[config.mk]
export PLATFORM = asap7
export DESIGN_NAME = prog_loader
export DESIGN_NICKNAME = d
export VERILOG_FILES = /design/src/rtl/prog_loader.sv
export SDC_FILE = /design/constraint.sdc
export NUM_CORES = 1
export LEC_CHECK = 0
export BUFFER_PORTS_ARGS = -buffer_cell BUFx2_ASAP7_75t_R
export CORE_ASPECT_RATIO = 0.9
export CORE_MARGIN = 2.5
export CORE_UTILIZATION = 65
export CORNER = TC
export CTS_CLUSTER_SIZE = 30
export DETAILED_ROUTE_END_ITERATION = 10
export PLACE_DENSITY = 0.86
export SETUP_SLACK_MARGIN = 10.0
export SYNTH_ARGS = -nofsm -noshare
export SYNTH_HDL_FRONTEND = slang
export SYNTH_SLANG_ARGS = --single-unit
[constraint.sdc]
# times in ps, capacitances in fF
create_clock -name clk -period 695 [get_ports clk]
set_input_delay 139 -clock clk [delete_from_list [all_inputs] [get_ports clk]]
set_output_delay 139 -clock clk [all_outputs]
set_load 5 [all_outputs]
[src/rtl/prog_loader.sv]
// Program loader: host streams instruction bytes into a small memory,
// pads unused locations with HALT, verifies a checksum, releases the CPU.
module prog_loader #(
  parameter int DATA_WIDTH = 8,
  parameter int ADDR_WIDTH = 4
) (
  input  logic                  clk,
  input  logic                  rst_n,
  input  logic                  load_en,
  input  logic                  wr_valid,
  input  logic [DATA_WIDTH-1:0] wr_data,
  output logic                  wr_ready,
  input  logic [DATA_WIDTH-1:0] chk_in,
  input  logic [ADDR_WIDTH-1:0] fetch_addr,
  output logic [DATA_WIDTH-1:0] fetch_data,
  output logic                  cpu_rst_n,
  output logic [ADDR_WIDTH:0]   byte_count,
  output logic [DATA_WIDTH-1:0] checksum,
  output logic [2:0]            status
);

  localparam int DEPTH = 1 << ADDR_WIDTH;
  localparam int CW    = ADDR_WIDTH + 1;

  localparam logic [CW-1:0] FULL = CW'(DEPTH);
  localparam logic [ADDR_WIDTH-1:0] LAST = '1;
  localparam logic [DATA_WIDTH-1:0] HALT = '1;

  typedef enum logic [2:0] {
    S_IDLE  = 3'd0,
    S_LOAD  = 3'd1,
    S_FILL  = 3'd2,
    S_CHECK = 3'd3,
    S_READY = 3'd4,
    S_ERROR = 3'd5
  } state_t;

  state_t                state_q, state_d;
  logic [ADDR_WIDTH-1:0] addr_q, addr_d;
  logic [CW-1:0]         cnt_q, cnt_d;
  logic [DATA_WIDTH-1:0] sum_q, sum_d;
  logic [DATA_WIDTH-1:0] mem_q [DEPTH];
  logic [DATA_WIDTH-1:0] mem_d [DEPTH];

  logic                  xfer;
  logic                  we;
  logic [DATA_WIDTH-1:0] wd;

  // Registered state, counters and program memory; reset wipes memory to HALT
  always_ff @(posedge clk or negedge rst_n) begin
    if (!rst_n) begin
      state_q <= S_IDLE;
      addr_q  <= '0;
      cnt_q   <= '0;
      sum_q   <= '0;
      for (int i = 0; i < DEPTH; i++) begin
        mem_q[i] <= HALT;
      end
    end else begin
      state_q <= state_d;
      addr_q  <= addr_d;
      cnt_q   <= cnt_d;
      sum_q   <= sum_d;
      for (int i = 0; i < DEPTH; i++) begin
        mem_q[i] <= mem_d[i];
      end
    end
  end

  // Next-state selection
  always_comb begin
    state_d = state_q;
    unique case (state_q)
      S_IDLE, S_READY, S_ERROR: begin
        if (load_en) state_d = S_LOAD;
      end
      S_LOAD: begin
        if (xfer && (cnt_q == FULL - CW'(1))) begin
          state_d = S_CHECK;
        end else if (!load_en) begin
          state_d = S_FILL;
        end
      end
      S_FILL: begin
        if (addr_q == LAST) state_d = S_CHECK;
      end
      S_CHECK: begin
        state_d = (sum_q == chk_in) ? S_READY : S_ERROR;
      end
      default: state_d = S_IDLE;
    endcase
  end

  // Datapath: address/count/checksum updates and the single memory write port
  always_comb begin
    addr_d = addr_q;
    cnt_d  = cnt_q;
    sum_d  = sum_q;
    we     = 1'b0;
    wd     = HALT;
    unique case (state_q)
      S_IDLE, S_READY, S_ERROR: begin
        if (load_en) begin
          addr_d = '0;
          cnt_d  = '0;
          sum_d  = '0;
        end
      end
      S_LOAD: begin
        if (xfer) begin
          we     = 1'b1;
          wd     = wr_data;
          addr_d = addr_q + ADDR_WIDTH'(1);
          cnt_d  = cnt_q + CW'(1);
          sum_d  = sum_q + wr_data;
        end
      end
      S_FILL: begin
        we     = 1'b1;
        wd     = HALT;
        addr_d = addr_q + ADDR_WIDTH'(1);
      end
      default: ;
    endcase
  end

  // Memory next value from the write port
  always_comb begin
    for (int i = 0; i < DEPTH; i++) begin
      mem_d[i] = mem_q[i];
    end
    if (we) mem_d[addr_q] = wd;
  end

  // Outputs decoded from registered state only
  always_comb begin
    wr_ready  = (state_q == S_LOAD) && (cnt_q < FULL);
    cpu_rst_n = (state_q == S_READY);
    xfer      = wr_valid && wr_ready;
  end

  assign fetch_data = mem_q[fetch_addr];
  assign byte_count = cnt_q;
  assign checksum   = sum_q;
  assign status     = state_q;

endmodule

# Word level (Yosys, flattened, before mapping)
# Index checks and enable logic that the tools add are counted.
dict set report op_classes {
  shifts 0
  n_eq_ne 12
  multipliers 0
  n_bitwise 2
  muxes 25
  addsub 3
  n_div 0
  n_lt_le_gt_ge 4
  reduce_logical 11
}
# operator count
set op_table {}
lappend op_table {{$bwmux W128} 1}
lappend op_table {{$mux W8} 7}
lappend op_table {{$bmux W8 S4} 1}
lappend op_table {{$demux W8 S4} 1}
lappend op_table {{$pmux W8 S2} 1}
lappend op_table {{$mux W3} 4}
lappend op_table {{$pmux W3 S4} 1}
lappend op_table {{$pmux W4 S3} 1}
lappend op_table {{$ge A5 B5 Y1 const B} 2}
lappend op_table {{$mux W5} 2}
lappend op_table {{$not A4 Y5} 2}
lappend op_table {{$pmux W5 S2} 1}
lappend op_table {{$reduce_and A3 Y1} 3}
lappend op_table {{$add A8 B8 Y8} 1}
lappend op_table {{$eq A8 B8 Y1} 1}
lappend op_table {{$mux W4} 2}
lappend op_table {{$eq A3 B2 Y1 const B} 2}
lappend op_table {{$eq A3 B3 Y1 const B} 2}
lappend op_table {{$ne A2 B2 Y1 const B} 3}
lappend op_table {{$add A5 B1 Y5 const B} 1}
lappend op_table {{$eq A5 B4 Y1 const B} 1}
lappend op_table {{$lt A5 B1 Y1 const B} 1}
lappend op_table {{$lt A5 B5 Y1 const B} 1}
lappend op_table {{$add A4 B1 Y4 const B} 1}
lappend op_table {{other kinds (10)} 14}
dict set report totals {
  out_inout_bits 26
  ram_bits 0
  mem_bits_ro 0
  input_bits 24
  latchBits 0
  n_memories 0
  wordCells 77
  register_bits 148
}

# Logic depth before layout (Yosys ltp)
dict set report depth {
  ltp_word 6
  mapped_depth 10
  depth_no_buf 10
}

# Worst setup path after synthesis
# OpenSTA, ideal clock, no wires.
dict set report synth_timing {
  kind {in2out}
  from {input fetch_addr[1]}
  to {output fetch_data[5]}
  required_ps 556.0
  path_slack_ps 202.9
  n_path_buf 2
  cell_stages 7
  arrival_time_ps 353.1
  path_cell_list {BUFx2 -> INVx1 -> BUFx2 -> OA211x2 -> OR3x1 -> OA211x2 -> AO21x1}
}
dict set report synth_between {
  elab_chain_len 4
}
# item line_no
set synth_rtl {}
lappend synth_rtl {{start: declaration} 14} ;# input logic [ADDR_WIDTH-1:0] fetch_addr,
lappend synth_rtl {{$not A4 Y5 (implied by the code)} 142} ;# assign fetch_data = mem_q[fetch_addr];
lappend synth_rtl {{$bmux W8 S4} 142}
lappend synth_rtl {{$mux W8 (implied by the code) (2 in series)} 142}
lappend synth_rtl {{end: declaration} 15} ;# output logic [DATA_WIDTH-1:0] fetch_data,
# Every way passes these cells. The select of a mux whose other input is x is not followed.

# Final worst setup path
dict set report layout_timing {
  from {input fetch_addr[1]}
  to {output fetch_data[0]}
}
# The elaborated chain is that of the path after synthesis.

==> impl_metrics.json <==
{
  "crit_path_max_incr_delay_ps": 96,
  "io_buffers": 49,
  "drt_iter0_markers": 431,
  "cts.sinks": 148,
  "clk_pin_slew_ps": 18,
  "die-area_um2": 356,
  "post_drt_wl_per_cell_um": 2.36,
  "cts_setup_buffers": 0,
  "cp.depth": 7,
  "p_clk_frac": 0.218,
  "ir_drop_mv": 2.79,
  "numCtsBuffers": 17,
  "initial_core_util": 0.676,
  "core_um2": 184,
  "max_freq_mhz": 1590,
  "grt_overflow": 0,
  "cts_tree": "built",
  "synthCells": 891,
  "grt_pass1_wl_um": 4270,
  "async_flop_share": 1.00,
  "cp_top_family": "buffers and inverters",
  "drv_cap": 0,
  "yosys_warnings": 1,
  "finalCritPeriodShare": 0.905,
  "stdcell_area_um2": 139,
  "seq_power_share": 0.365,
  "p_total_mw": 1.08,
  "ys.flop_type": "DFFASRHQNx1",
  "finalClockSkew_ps": 6.15,
  "drc": 0,
  "setup_ws_ps": 66.2,
  "rows": 47,
  "crit_buf_inv": 3,
  "nets": 1075,
  "antenna_cells": 0,
  "r2r_start": "status[1]$_DFFE_PN0P_",
  "power_frac_comb": 0.416,
  "multi_input_area_um2": 59.0,
  "synth_cell_types": 42,
  "final_cells": 1156,
  "routed_wirelength_um": 2730,
  "ctsHoldBuffers": 0,
  "dpl.cell_count": 1125,
  "outcome": "completed",
  "p_leak_nw": 103,
  "start_kind": "input port",
  "n_fill_cell": 906,
  "grt_setup_unrepaired": "false",
  "ys_seq_area_frac": 0.450,
  "grt_pass1_vias": 7738,
  "ys_ff_latch": 148,
  "pre_cts_slack_ps": 75.2,
  "cp_max_fo": 24,
  "grt_max_degree": 86,
  "critPathRequiredTime_ps": 556,
  "finalHoldViolations": 0,
  "worst-slew-pin-transition_ps": 267,
  "place_congestion": 0.594,
  "die_h_um": 18.1,
  "dpl-instance-area_um2": 133,
  "track_usage": 0.0931,
  "finalMaxSlewViolations": 0,
  "cts_root_buf": "BUFx4",
  "yosysTopAreaCell": "DFFASRHQNx1",
  "dpl.hpwl_um": 1920,
  "vias": 8903,
  "setup_viol": 0,
  "clock_path_buffers": 2,
  "io_pins": 50,
  "regToRegEndpoint": "mem_q[30]$_DFFE_PN1P_",
  "crit_slowest_cell": "INVx1",
  "seqCellArea_um2": 56.1,
  "cts_resized": 0,
  "worstSetupEndpointType": "primary output",
  "reg2reg_depth": 7,
  "syn_to_final_growth_pct": 11.1,
  "vias_per_cell": 7.70,
  "critPathKind": "input port to primary output",
  "yosys-top-cells-area": "DFFASRHQNx1, OA21x2, NAND2x1",
  "crit_chain": "BUFx2, INVx1, OA211x2, OR3x1, OA211x2, AO21x1, BUFx2",
  "p_switching_mw": 0.398,
  "p_per_area_nw_per_um2": 7830,
  "reg2reg_slack_ps": 240,
  "drt-pass1-iter-count": 4,
  "syn_area_um2": 125,
  "arrival_ps": 490,
  "drive_above_1_share": 0.323,
  "clk_latency_ps": 85,
  "tns_ps": 0,
  "min_path_type": "flip-flop to flip-flop",
  "endpoint": "fetch_data[0]",
  "avgSynthCellArea_um2": 0.140,
  "relSlewSlack": 0.164,
  "p_int_mw": 0.687,
  "min_period_ps": 629,
  "min_from": "byte_count[0]$_DFFE_PN0P_",
  "power_switching_share": 0.367,
  "htree_num_levels": 4,
  "ant_nets": 0,
  "cp-startpoint": "fetch_addr[1]",
  "yosysTopAreaCellShare": 0.450,
  "dieWidth_um": 19.6
}
## logic make-up after synthesis
family,synth area share
adder cells (fa/ha/maj),0.00690
AO/OA/AOI/OAI,0.270
buffers and inverters,0.0768
other,0.000351
flip-flops,0.450
XOR/XNOR,0.0234
AND/OR/NAND/NOR,0.172
## per-stage QoR
stage | hold WS (ps) | utilization
after floorplan | 61.4 | -
after global placement | 64.5 | 0.722
after detailed placement | 65.4 | 0.722
after CTS | 65.0 | 0.752
after global routing | 67.1 | 0.752
final | 65.6 | 0.752
## sequential cells by signal, indices dropped and copies added, names as in the netlist
register and cells:
byte_count 5, mem_q 128, addr_q 4, checksum 8, status 3
## per-layer routing
layer	global-route usage	share of wire	wire length, um
M4	0.0410	0.18	504
M2	0.225	0.32	883
M6	0	0.0015	4
M7	0	0	0
M3	0.174	0.47	1280
M5	0.0162	0.022	59
## Yosys cell counts (2+ instances only)
cell and n:
XNOR2x1 2, AO21x1 102, NOR2x1 12, MAJx2 5, AND2x4 2, OR5x1 4, OAI21x1 14, AO22x1 4
INVx1 87, OR2x2 11, OR3x1 20, AND4x1 2, AOI21x1 4, BUFx2 45, BUFx3 11, BUFx6f 6
OA211x2 59, NAND3x1 2, AND3x1 18, XNOR2x2 7, XOR2x2 9, AND2x2 11, DFFASRHQNx1 148, NAND2x2 3
NAND2x1 145, INVx5 2, OA21x2 139, OR4x1 3
## worst register-to-register path, delay by kind of cell, from the launching register on
kind,cells,stage delay [ps]
AO/OA/AOI/OAI,2,82
buffers and inverters,1,52
AND/OR/NAND/NOR,4,190
flip-flops,1,110
## area by class of cell
type,count,area share
tap,94,0.0198
sequential,148,0.405
timing repair buffer,57,0.0337
clock inverter,11,0.0112
inverter,90,0.0295
tie,148,0.0467
multi-input combinational,588,0.426
clock buffer,20,0.0287
## cells in the final DEF, fill, tap and decap left out, types with 6 or more instances in the layout
cell         instances
DFFASRHQNx1        148
TIEHIx1            148
NAND2x1            145
OA21x2             139
AO21x1             102
INVx1               87
OA211x2             59
BUFx2               48
OR3x1               20
BUFx10              19
AND3x1              18
OAI21x1             14
NOR2x1              12
AND2x2              11
OR2x2               11
XOR2x2               9
XNOR2x2              7
BUFx6f               6
## power groups by stage
stage / Combinational, mW / Clock, mW / Sequential [mW]
after floorplan: 0.413 / 0 / 0.383
after global placement: 0.444 / 0 / 0.400
after detailed placement: 0.448 / 0 / 0.401
after CTS: 0.450 / 0.236 / 0.395
after global routing: 0.472 / 0.244 / 0.400
final: 0.452 / 0.237 / 0.396
## how the worst min path moves through the flow
| stage | to | slack (ps) | depth (start not counted) |
|---|---|---|---|
| 2_1_floorplan | byte_count[0]$_DFFE_PN0P_ | 61 | 1 |
| 3_3_place_gp | byte_count[0]$_DFFE_PN0P_ | 64 | 1 |
| 3_5_place_dp | byte_count[0]$_DFFE_PN0P_ | 65 | 1 |
| 4_1_cts | byte_count[0]$_DFFE_PN0P_ | 65 | 1 |
| 5_1_grt | byte_count[0]$_DFFE_PN0P_ | 67 | 1 |
| 6_report | byte_count[0]$_DFFE_PN0P_ | 66 | 1 |
Note: power is estimated with default switching activity, not from simulation.
